$ cat src/rtl/rc4_xor_stream.sv
// -----------------------------------------------------------------------------
// rc4_xor_stream
//   Consumes RC4 keystream bytes into a small FIFO and XORs each one with a
//   plaintext byte to produce ciphertext (or plaintext, since RC4 is symmetric).
//   Each message is exactly msg_len bytes long. Completion is flagged by a
//   one-cycle done pulse after the last ciphertext byte has been taken.
//
// Ports
//   clk, rst_n            : clock, asynchronous active-low reset
//   clear                 : synchronous flush (FIFO, output register, FSM)
//   ks_valid/ks_data/ks_ready : keystream input handshake (ks_ready = !full)
//   start, msg_len        : message kick-off, length latched on accepted start
//   pt_valid/pt_data/pt_ready : plaintext input handshake
//   ct_valid/ct_data/ct_ready : ciphertext output register handshake
//   busy                  : message in progress (RUN or DRAIN)
//   done                  : one-cycle completion pulse
//   byte_cnt              : plaintext bytes accepted in current/last message
// -----------------------------------------------------------------------------
module rc4_xor_stream #(
   parameter int unsigned KS_DEPTH = 4
) (
   input  logic        clk,
   input  logic        rst_n,
   input  logic        clear,
   input  logic        ks_valid,
   input  logic [7:0]  ks_data,
   output logic        ks_ready,
   input  logic        start,
   input  logic [15:0] msg_len,
   input  logic        pt_valid,
   input  logic [7:0]  pt_data,
   output logic        pt_ready,
   output logic        ct_valid,
   input  logic        ct_ready,
   output logic [7:0]  ct_data,
   output logic        busy,
   output logic        done,
   output logic [15:0] byte_cnt
);

   localparam int unsigned AW = (KS_DEPTH > 2) ? $clog2(KS_DEPTH) : 1;
   localparam logic [AW-1:0] PTR_ONE  = AW'(1);
   localparam logic [AW:0]   CNT_ONE  = (AW+1)'(1);
   localparam logic [AW:0]   FULL_CNT = (AW+1)'(KS_DEPTH);

   typedef enum logic [1:0] {
      ST_IDLE  = 2'd0,
      ST_RUN   = 2'd1,
      ST_DRAIN = 2'd2
   } state_t;

   // Keystream FIFO state
   logic [7:0]    mem_q [KS_DEPTH];
   logic [AW-1:0] wr_ptr_q, wr_ptr_d;
   logic [AW-1:0] rd_ptr_q, rd_ptr_d;
   logic [AW:0]   count_q,  count_d;

   // Control state
   state_t        state_q;
   logic [15:0]   rem_q;
   logic [15:0]   byte_cnt_q;
   logic          ct_valid_q;
   logic [7:0]    ct_data_q;
   logic          busy_q;
   logic          done_q;

   logic          full_s;
   logic          empty_s;
   logic          push_s;
   logic          fire_s;
   logic          ct_hs_s;
   logic [7:0]    head_s;

   assign full_s   = (count_q == FULL_CNT);
   assign empty_s  = (count_q == '0);
   assign head_s   = mem_q[rd_ptr_q];

   // ks_ready depends only on registered occupancy, never on a same-cycle pop.
   assign ks_ready = ~full_s;
   assign push_s   = ks_valid & ~full_s;

   // A new byte may enter the output register only if it is empty or being drained.
   assign pt_ready = (state_q == ST_RUN) & ~empty_s & (rem_q != 16'd0) &
                     (~ct_valid_q | ct_ready);
   assign fire_s   = pt_valid & pt_ready;
   assign ct_hs_s  = ct_valid_q & ct_ready;

   assign ct_valid = ct_valid_q;
   assign ct_data  = ct_data_q;
   assign busy     = busy_q;
   assign done     = done_q;
   assign byte_cnt = byte_cnt_q;

   // FIFO pointer/occupancy next-state; clear empties the FIFO.
   always_comb begin
      wr_ptr_d = wr_ptr_q;
      rd_ptr_d = rd_ptr_q;
      count_d  = count_q;
      if (clear) begin
         wr_ptr_d = '0;
         rd_ptr_d = '0;
         count_d  = '0;
      end else begin
         if (push_s) begin
            wr_ptr_d = wr_ptr_q + PTR_ONE;
         end else begin
            wr_ptr_d = wr_ptr_q;
         end
         if (fire_s) begin
            rd_ptr_d = rd_ptr_q + PTR_ONE;
         end else begin
            rd_ptr_d = rd_ptr_q;
         end
         case ({push_s, fire_s})
            2'b10:   count_d = count_q + CNT_ONE;
            2'b01:   count_d = count_q - CNT_ONE;
            default: count_d = count_q;
         endcase
      end
   end

   // FIFO pointer/occupancy registers.
   always_ff @(posedge clk or negedge rst_n) begin
      if (!rst_n) begin
         wr_ptr_q <= '0;
         rd_ptr_q <= '0;
         count_q  <= '0;
      end else begin
         wr_ptr_q <= wr_ptr_d;
         rd_ptr_q <= rd_ptr_d;
         count_q  <= count_d;
      end
   end

   // FIFO storage; a write during clear is dropped since the pointers reset.
   always_ff @(posedge clk or negedge rst_n) begin
      if (!rst_n) begin
         for (int i = 0; i < int'(KS_DEPTH); i++) begin
            mem_q[i] <= 8'h00;
         end
      end else if (push_s && !clear) begin
         mem_q[wr_ptr_q] <= ks_data;
      end
   end

   // Message FSM with output register, counters and status flags.
   always_ff @(posedge clk or negedge rst_n) begin
      if (!rst_n) begin
         state_q    <= ST_IDLE;
         rem_q      <= 16'd0;
         byte_cnt_q <= 16'd0;
         ct_valid_q <= 1'b0;
         ct_data_q  <= 8'h00;
         busy_q     <= 1'b0;
         done_q     <= 1'b0;
      end else if (clear) begin
         // Abort: byte_cnt keeps its value so software can see how far it got.
         state_q    <= ST_IDLE;
         rem_q      <= 16'd0;
         ct_valid_q <= 1'b0;
         busy_q     <= 1'b0;
         done_q     <= 1'b0;
      end else begin
         done_q <= 1'b0;

         if (fire_s) begin
            ct_data_q  <= pt_data ^ head_s;
            ct_valid_q <= 1'b1;
         end else if (ct_hs_s) begin
            ct_valid_q <= 1'b0;
         end

         case (state_q)
            ST_IDLE: begin
               if (start) begin
                  byte_cnt_q <= 16'd0;
                  if (msg_len != 16'd0) begin
                     state_q <= ST_RUN;
                     rem_q   <= msg_len;
                     busy_q  <= 1'b1;
                  end else begin
                     // Empty message completes immediately without going busy.
                     done_q  <= 1'b1;
                  end
               end
            end
            ST_RUN: begin
               if (fire_s) begin
                  rem_q      <= rem_q - 16'd1;
                  byte_cnt_q <= byte_cnt_q + 16'd1;
                  if (rem_q == 16'd1) begin
                     state_q <= ST_DRAIN;
                  end
               end
            end
            ST_DRAIN: begin
               // Last byte is sitting in the output register; finish on its handshake.
               if (ct_hs_s) begin
                  state_q <= ST_IDLE;
                  busy_q  <= 1'b0;
                  done_q  <= 1'b1;
               end
            end
            default: begin
               state_q <= ST_IDLE;
               busy_q  <= 1'b0;
            end
         endcase
      end
   end

endmodule

$ cat config.mk
export PLATFORM = asap7
export DESIGN_NAME = rc4_xor_stream
export DESIGN_NICKNAME = d
export VERILOG_FILES = /design/src/rtl/rc4_xor_stream.sv
export SDC_FILE = /design/constraint.sdc
export NUM_CORES = 1
export LEC_CHECK = 0
export BUFFER_PORTS_ARGS = -buffer_cell BUFx2_ASAP7_75t_R
export CORE_UTILIZATION = 64
export CORNER = BC
export CTS_CLUSTER_SIZE = 10
export DETAILED_ROUTE_END_ITERATION = 8
export PLACE_DENSITY = 0.88
export SLEW_MARGIN = 20
export SYNTH_ARGS = -nofsm -noshare
export SYNTH_HDL_FRONTEND = slang
export SYNTH_SLANG_ARGS = --single-unit
$ cat constraint.sdc
# times in ps, capacitances in fF
create_clock -name clk -period 610 [get_ports clk]
set_input_delay 91.5 -clock clk [delete_from_list [all_inputs] [get_ports clk]]
set_output_delay 91.5 -clock clk [all_outputs]
set_load 5 [all_outputs]
==> out/metrics.cfg, run 1 <==
[status]
status=finished, final reports clean

[sta]
final-max-slew-violation-count=0
fmax_ghz=2.777
setup_tns_ps=0
worst_pin_slew_ps=220.1
slew-limit-headroom=0.3122
rsz0062_at_grt=false
post-route-min-period_ps=360.0
setup_viol=0
skew_ps=4.483
hold_viol_final=0
finalCritPeriodShare=0.5902
layout_setup_ws_ps=250.0

[finish]
fillers=595
regArea_sq_um=31.84
num_antenna_cells=0
syn_to_final_growth_pct=13.45
multi_input_comb_area_sq_um=34.73
nNetsFinal=701
final_core_util=0.7339
layout-drive-gt1-share=0.2782
design_area_sq_um=81.79

[critical_path]
path_class=reg2out
crit_arrival_ps=269
worstSetupEndpointType=output pin
cp-start-kind=flip-flop
crit_path_start=state_q[0]
r2r_setup_slack_ps=329
rr_startpoint=count_q[1]
cp-endpoint=pt_ready
required_ps=519
rr_endpoint=rem_q[0]
rr_worst_depth=6
worstPathMaxFanout=23

[synth]
seq_area_frac_synth=0.4417
synth_seq_cells=84
yosys.area.top_type=DFFASRHQNx1
avgSynthCellArea_sq_um=0.1365
synthCells=528
synthesis.area_sq_um=72.10
synth_top_flop_cell=DFFASRHQNx1
synthArstFlopShare=1.000
synthMostInstantiatedCell=DFFASRHQNx1
synth_area_leaders=DFFASRHQNx1, AO21x1, NOR2x1
netlist.area_leader.share=0.4417
ys.warnings.count=1
synthTopCellsByCount=DFFASRHQNx1, AO21x1, INVx1
yosysUniqueCellTypes=42

[detailed_routing]
antenna_left=0
viasPerCell=7.082
drtIter0Drc=96
totalWireLength_um=1394
first_pass_iters=4
drc=0
wl_per_cell_um=1.876
vias=5262

[power]
p_leak_nw=39.71
powerDensity_nw_per_um2=7362
vdd_ir_drop_max_uv=3375

[floorplan]
dieWidth_um=12.61
die_h_um=12.61
ioPinCount=68
die-area_sq_um=159.1
start_util=0.6469
coreArea_sq_um=111.5
num_rows=39

[placement]
dpl_cell_area_sq_um=80.45
dp_hpwl_um=1013
gp_congestion=0.6052
port_buffers=67
dp_slack_ps=294.8

[worst_hold_path]
hold_start=byte_cnt[0]
hold_class=reg2reg

[clock_tree]
clock_sinks=84
tritoncts=built
clk_pin_slew_ps=27
cts.htree.levels=3
cts_buffers=9
clk_latency_ps=48
post-cts-setup-buffer-count=0
cts_buffer_depth=2
cts-root-buf=BUFx2
cts_hold_buf=0
cts_resized=0

[grt]
grt_pass1_wl_um=2305
grt_usage=0.1092
grt-ovfl-total=0
grt_max_degree=58
grt_pass1_vias=4907

[flow_run]
cap_violations=0

==> flip-flops by register name, indices dropped and copies added, names as in the netlist <==
name / cells
ct_valid: 1
count_q: 3
state_q: 2
rem_q: 16
wr_ptr_q: 2
ct_data: 8
rd_ptr_q: 2
done: 1
busy: 1
mem_q: 32
byte_cnt: 16
==> worst max-delay path: stages, from the launching register on <==
cell and delay (ps):
DFFASRHQNx1 53, INVx1 27, NAND2x1 46, OR3x4 55, AOI21x1 12, BUFx2 21
==> worst min path at each step <==
stage / end / cells past startpoint / slack (ps)
6_report: byte_cnt[0] / 1 / 45
5_1_grt: byte_cnt[0] / 1 / 46
4_1_cts: byte_cnt[0] / 1 / 45
3_5_place_dp: byte_cnt[0] / 1 / 45
3_3_place_gp: byte_cnt[0] / 1 / 44
2_1_floorplan: byte_cnt[0] / 1 / 42
==> where the power goes <==
group / leakage, nW / switching, mW / internal (mW)
Combinational: 29.4 / 0.114 / 0.110
Sequential: 9.31 / 0.0392 / 0.226
Clock: 0.984 / 0.0668 / 0.0469
Total: 39.7 / 0.220 / 0.382
==> layout by cell type (no fill, tap or decap), types with 3 or more instances in the layout <==
cell type / instances
TIEHIx1: 84
OAI21x1: 13
AND4x2: 5
AND3x2: 4
XNOR2x2: 3
OR2x2: 8
AO32x1: 6
NAND2x1: 25
OR4x1: 11
OR3x1: 17
AND3x1: 24
AND5x1: 3
DFFASRHQNx1: 84
AND4x1: 6
AND2x2: 26
AOI21x1: 14
OA21x2: 19
XOR2x2: 8
OA211x2: 15
AO21x1: 81
AND2x4: 3
INVx1: 64
NOR2x1: 40
BUFx2: 78
==> cells by family after synthesis <==
family                    share of synthesized area
DFF                                          0.4417
AOI/OAI and AO/OA                            0.2249
xor gates and xnor gates                    0.02932
other                                     0.0006067
and+or+nand+nor                              0.2275
buffers and inverters                       0.07604
==> through the flow <==
step           hold WS, ps  power (mW)  cells
2_1_floorplan        41.99      0.4519    611
3_3_place_gp         43.55      0.4879    729
3_5_place_dp         44.50      0.4924    729
4_1_cts              44.66      0.6027    743
5_1_grt              45.62      0.6224    743
6_report             44.66      0.6022    743
==> cell type report <==
| cell class | instances | area share |
|---|---|---|
| Timing Repair Buffer | 68 | 0.06078 |
| Multi-Input combinational cell | 349 | 0.4246 |
| Clock buffer | 13 | 0.01551 |
| Tie cell | 84 | 0.04492 |
| Clock inverter | 1 | 0.0008913 |
| Sequential cell | 84 | 0.3893 |
| Inverter | 66 | 0.03619 |
| Tap cell | 78 | 0.02781 |
==> routing by layer <==
layer  part of all wire  up-vias  wire length, um  global-route usage
M7                    0        -                0                   0
M6                    0        0                0                   0
M5                0.037        0               52             0.03848
M4                 0.13       63              182             0.02097
M3                 0.49      426              684              0.2127
M2                 0.34     2802              476              0.2672
M1                    -     1971                -                   -
(Power assumes the default switching activity.)
==> run 2, diff against run 1 <==
--- a/config.mk
+++ b/config.mk
@@ -5,12 +5,13 @@
 export SDC_FILE = /design/constraint.sdc
 export NUM_CORES = 1
 export LEC_CHECK = 0
+export ABC_AREA = 1
 export BUFFER_PORTS_ARGS = -buffer_cell BUFx2_ASAP7_75t_R
-export CORE_UTILIZATION = 64
+export CORE_UTILIZATION = 60
 export CORNER = BC
 export CTS_CLUSTER_SIZE = 10
 export DETAILED_ROUTE_END_ITERATION = 8
-export PLACE_DENSITY = 0.88
+export PLACE_DENSITY = 0.83
 export SLEW_MARGIN = 20
 export SYNTH_ARGS = -nofsm -noshare
 export SYNTH_HDL_FRONTEND = slang
==> constraint.sdc (replaced) <==
# times in ps, capacitances in fF
create_clock -name clk -period 340 [get_ports clk]
set_input_delay 51 -clock clk [delete_from_list [all_inputs] [get_ports clk]]
set_output_delay 51 -clock clk [all_outputs]
set_load 5 [all_outputs]
==> run 2 against run 1 <==
Net effect: worst setup slack lost 190 ps; count of clock-buffer cells in the layout shrank 3; die area grew 13%; final area grew 8.6%; area after synthesis grew 7.8%; utilization shrank 2.7 points; clock power grew 110%; highest routed layer unchanged.
==> out/metrics.cfg, run 2 <==
[status]
status=finished, final reports clean

[placement]
gp_congestion=0.5657
place_inst=784
dp_hpwl_um=1115
dpl_cell_area_sq_um=86.91
dp_slack_ps=68.29
port_buffers=67

[grt]
grt_pass1_vias=5164
grt_usage=0.1056
grt_max_degree=49
grt-ovfl-total=0
grt_pass1_wl_um=2441

[synth]
synth_seq_cells=84
netlist.area_leader.share=0.4098
synth_top_flop_cell=DFFASRHQNx1
synthMostInstantiatedCell=AO21x1
avgSynthCellArea_sq_um=0.1363
synthTopCellsByCount=AO21x1, DFFASRHQNx1, NAND2x1, NOR2x1, INVx1
ys.warnings.count=1
synthesis.area_sq_um=77.71
synthCells=570
seq_area_frac_synth=0.4098
yosys.area.top_type=DFFASRHQNx1
synth_area_leaders=DFFASRHQNx1, AO21x1, NAND2x1
yosysUniqueCellTypes=34
synthArstFlopShare=1.000

[critical_path]
rr_worst_depth=10
path_class=reg2reg
rr_startpoint=state_q[1]
worstSetupEndpointType=flip-flop
r2r_setup_slack_ps=61
crit_chain=INVx4 -> NOR2x2 -> NAND2x1 -> NOR2x1 -> OAI21x1 -> NOR2x2 -> NOR2x2 -> NOR2x2 -> NAND2x1 -> NAND2x1
required_ps=384
crit_arrival_ps=323
cpMostUsedCell=NOR2x2
worstPathMaxFanout=13
rr_endpoint=rem_q[1]
max_stage_delay_ps=66
cp_slowest_cell=DFFASRHQNx1
cp-start-kind=flip-flop

[finish]
final_cell_mix=AO21x1, DFFASRHQNx1, TIEHIx1
num_antenna_cells=0
final_common_cell=AO21x1
stdcell_count=799
largest-register=mem_q
fillers=650
design_area_sq_um=88.79
largest_reg_flops=32
syn_to_final_growth_pct=14.26
layout-drive-gt1-share=0.2622
final_core_util=0.7073
nNetsFinal=752

[clock_tree]
cts_buffer_depth=2
cts-root-buf=BUFx4
clk_latency_ps=49
cts_buffers=9
tritoncts=built
clock_sinks=84
post-cts-setup-buffer-count=0
clk_pin_slew_ps=21
cts.htree.levels=3
cts_resized=0
cts_hold_buf=0

[floorplan]
dieWidth_um=13.38
num_rows=41
start_util=0.6190
coreArea_sq_um=125.5
die-area_sq_um=179.0
die_h_um=13.38
ioPinCount=68

[sta]
post-route-min-period_ps=278.7
layout_setup_ws_ps=61.26
final-max-slew-violation-count=0
setup_viol=0
hold_viol_final=0
worst_pin_slew_ps=202.7
slew-limit-headroom=0.3666
fmax_ghz=3.588
setup_tns_ps=0
whs_ps=16.58
rsz0062_at_grt=false
skew_ps=3.846
finalCritPeriodShare=0.8198

[detailed_routing]
first_pass_iters=4
wl_per_cell_um=1.857
viasPerCell=6.867
m4_length_um=175
wl_m3_um=739
drc=0
antenna_left=0
drtIter0Drc=105
totalWireLength_um=1484
wl_m2_um=512
vias=5487

[worst_hold_path]
whs_path_depth=2
hold_start=ks_data[2]
hold_class=in2reg
min_delay_worst_endpoint=mem_q[18]

[power]
vdd_ir_drop_max_uv=5947
p_leak_nw=44.53
p_total_mw=1.736
powerDensity_nw_per_um2=19560

[flow_run]
cap_violations=0

-- run 2: routing by layer --
metal  vias up  global-route usage  share of wire
M1        2051                   -              -
M3         396              0.2099           0.50
M2        2986              0.2518           0.35
M6           0                   0              0
M7           -                   0              0
M5           0             0.03493          0.038
M4          54             0.02363           0.12
-- run 2: where the power goes --
group | switching [mW] | internal (mW) | leakage (nW)
Combinational | 0.492 | 0.394 | 33.8
Clock | 0.140 | 0.0957 | 1.32
Sequential | 0.119 | 0.496 | 9.42
Total | 0.751 | 0.986 | 44.5
-- run 2: cell type report --
| cell class | count | area (sq um) | share of cell area |
|---|---|---|---|
| Clock inverter | 5 | 0.7290 | 0.008210 |
| Timing Repair Buffer | 73 | 5.409 | 0.06092 |
| Sequential cell | 84 | 31.84 | 0.3586 |
| Multi-Input combinational cell | 394 | 40.53 | 0.4565 |
| Tap cell | 82 | 2.391 | 0.02693 |
| Tie cell | 84 | 3.674 | 0.04138 |
| Clock buffer | 10 | 1.152 | 0.01297 |
| Inverter | 67 | 3.062 | 0.03448 |
-- run 2: kinds of logic after synthesis --
| family | synth area share |
|---|---|
| AND/OR/NAND/NOR | 0.2563 |
| AO/OA/AOI/OAI | 0.2261 |
| buffers and inverters | 0.06811 |
| flip-flops | 0.4098 |
| XOR/XNOR | 0.03921 |
| other | 0.0005629 |
-- run 2: worst max path at each step --
stage               cells after the start         to  slack (ps)        from
finish                                 10   rem_q[1]          61  state_q[1]
global route                           10   rem_q[2]          53  state_q[1]
CTS                                    10   rem_q[1]          65  state_q[1]
detailed placement                     10   rem_q[1]          68  state_q[1]
global placement                       11   rem_q[2]          77    ct_ready
floorplan                               8  mem_q[31]         117  count_q[0]
-- run 2: worst max-delay path: cells and delay by family (launching register included) --
kind	cells	cell delay, ps
buffers and inverters	1	14
AND/OR/NAND/NOR	8	174
flip-flops	1	66
AO/OA/AOI/OAI	1	10
==> run 3, diff against run 2 <==
--- a/config.mk
+++ b/config.mk
@@ -5,13 +5,13 @@
 export SDC_FILE = /design/constraint.sdc
 export NUM_CORES = 1
 export LEC_CHECK = 0
-export ABC_AREA = 1
+export ABC_AREA = 0
 export BUFFER_PORTS_ARGS = -buffer_cell BUFx2_ASAP7_75t_R
-export CORE_UTILIZATION = 60
+export CORE_UTILIZATION = 53
 export CORNER = BC
 export CTS_CLUSTER_SIZE = 10
 export DETAILED_ROUTE_END_ITERATION = 8
-export PLACE_DENSITY = 0.83
+export PLACE_DENSITY = 0.78
 export SLEW_MARGIN = 20
 export SYNTH_ARGS = -nofsm -noshare
 export SYNTH_HDL_FRONTEND = slang
==> constraint.sdc (replaced) <==
# times in ps, capacitances in fF
create_clock -name clk -period 230 [get_ports clk]
set_input_delay 34.5 -clock clk [delete_from_list [all_inputs] [get_ports clk]]
set_output_delay 34.5 -clock clk [all_outputs]
set_load 5 [all_outputs]
==> run 3 against run 2 <==
Net effect: the run now ends with negative hold slack unresolved; non-clock buffer count rose by 54; die area rose by 4.3%; clock power increased by 45%; worst hold slack worse by 19 ps; flip-flop and latch count unchanged; critical path depth decreased by 5; sequential power rose by 11%; largest power group is now sequential cells.
==> out/metrics.cfg, run 3 (synthesis gave the netlist of run 1 again) <==
[placement]
dpl_cell_area_sq_um=84.45
dp_slack_ps=4.360
dp_hpwl_um=1112
port_buffers=67
gp_congestion=0.5638

[clock_tree]
cts_buffers=9
clock_sinks=84
clk_pin_slew_ps=21
cts-root-buf=BUFx4
cts_buffer_depth=2
cts.htree.levels=3
clk_latency_ps=49
tritoncts=built

[detailed_routing]
first_pass_iters=4
wl_per_cell_um=1.829
viasPerCell=6.865
antenna_left=0
routed.top_layer=M5
drc=0
wl_m3_um=734
vias=5554
drtIter0Drc=144
totalWireLength_um=1480
wl_m2_um=513
m4_length_um=178

[finish]
final_core_util=0.6692
num_antenna_cells=0
final_cell_mix=DFFASRHQNx1, TIEHIx1, AO21x1
largest_reg_flops=32
nNetsFinal=760
design_area_sq_um=88.11
syn_to_final_growth_pct=22.20
largest-register=mem_q
fillers=709
layout-drive-gt1-share=0.3421

[flow_run]
cap_violations=0

[grt]
grt_pass1_wl_um=2419
grt_usage=0.1014
grt_pass1_vias=5267
grt-ovfl-total=0
grt_max_degree=35

[worst_hold_path]
hold_class=in2async

[critical_path]
crit_arrival_ps=193
path_class=reg2out
required_ps=196
worstPathMaxFanout=2
cp-start-kind=flip-flop
worstSetupEndpointType=output pin

[power]
vdd_ir_drop_max_uv=5946
p_total_mw=1.696
powerDensity_nw_per_um2=19250
p_leak_nw=46.51

[floorplan]
die_h_um=13.66
start_util=0.5476
ioPinCount=68
dieWidth_um=13.66
die-area_sq_um=186.7
coreArea_sq_um=131.7
num_rows=42

[sta]
rsz0062_at_grt=true
worst_pin_slew_ps=128.6
setup_viol=0
slew-limit-headroom=0.5981
final-max-slew-violation-count=0
finalCritPeriodShare=0.9880
skew_ps=3.212
whs_ps=-2.084
post-route-min-period_ps=227.2
layout_setup_ws_ps=2.759
fmax_ghz=4.401
hold_viol_final=2

[status]
status=complete, but fails checks
violations=negative hold slack

-- run 3: per-stage QoR --
stage | std cells | TNS, ps
CTS | 800 | 0
global route | 809 | -1.945
global placement | 776 | 0
floorplan | 611 | 0
detailed placement | 776 | 0
finish | 809 | 0
-- run 3: final timing paths --
path | startpoint | end | slack [ps] | cells after the start
worst max-delay path | state_q[1] | pt_ready | 3 | 5
worst min-delay path | rst_n | ct_data[7] | -2 | 1
worst max register to register | state_q[0] | rem_q[12] | 5 | 8
worst min register to register | ct_data[6] | ct_data[6] | 49 | 2
max in group asynchronous | rst_n | mem_q[29] | 156 | 2
min in group clk | ct_ready | done | 3 | 3
-- run 3: layout make-up --
class | instances | area (sq um) | area share
clock inverters | 4 | 0.5978 | 0.006785
clock buffers | 11 | 1.225 | 0.01390
well taps | 84 | 2.449 | 0.02780
flip-flops and latches | 84 | 31.84 | 0.3614
inverters | 66 | 2.974 | 0.03376
repair buffers | 127 | 10.38 | 0.1178
tie cells | 84 | 3.674 | 0.04170
multi-input cells | 349 | 34.96 | 0.3968
-- run 3: metal layers --
metal | vias to the layer above | track usage
M1 | 2091 | -
M2 | 3007 | 0.2328
M3 | 406 | 0.2059
M4 | 50 | 0.02568
M5 | 0 | 0.03229
M6 | 0 | 0
M7 | - | 0
-- run 3: what timing repair did --
action | 4_1_cts | 5_1_grt
hold buffers | 6 | 2
setup buffers | 3 | 7
pin swaps | 1 | 5
gates resized for setup | 3 | 2
setup endpoints to repair | 1 | 15
endpoints found under the hold margin | 14 | 6
-- run 3: report_power, final --
part	switching (mW)	internal, mW	total, mW
logic	0.335	0.335	0.670
registers	0.0846	0.599	0.683
clock network	0.201	0.142	0.343
total	0.621	1.07	1.70
-- run 3: worst max-delay path: stages, from the launching register on --
cell and delay [ps]:
DFFASRHQNx1 54, BUFx3 20, NAND2x2 7, OR3x4 32, AOI21x1 12, BUFx3 18
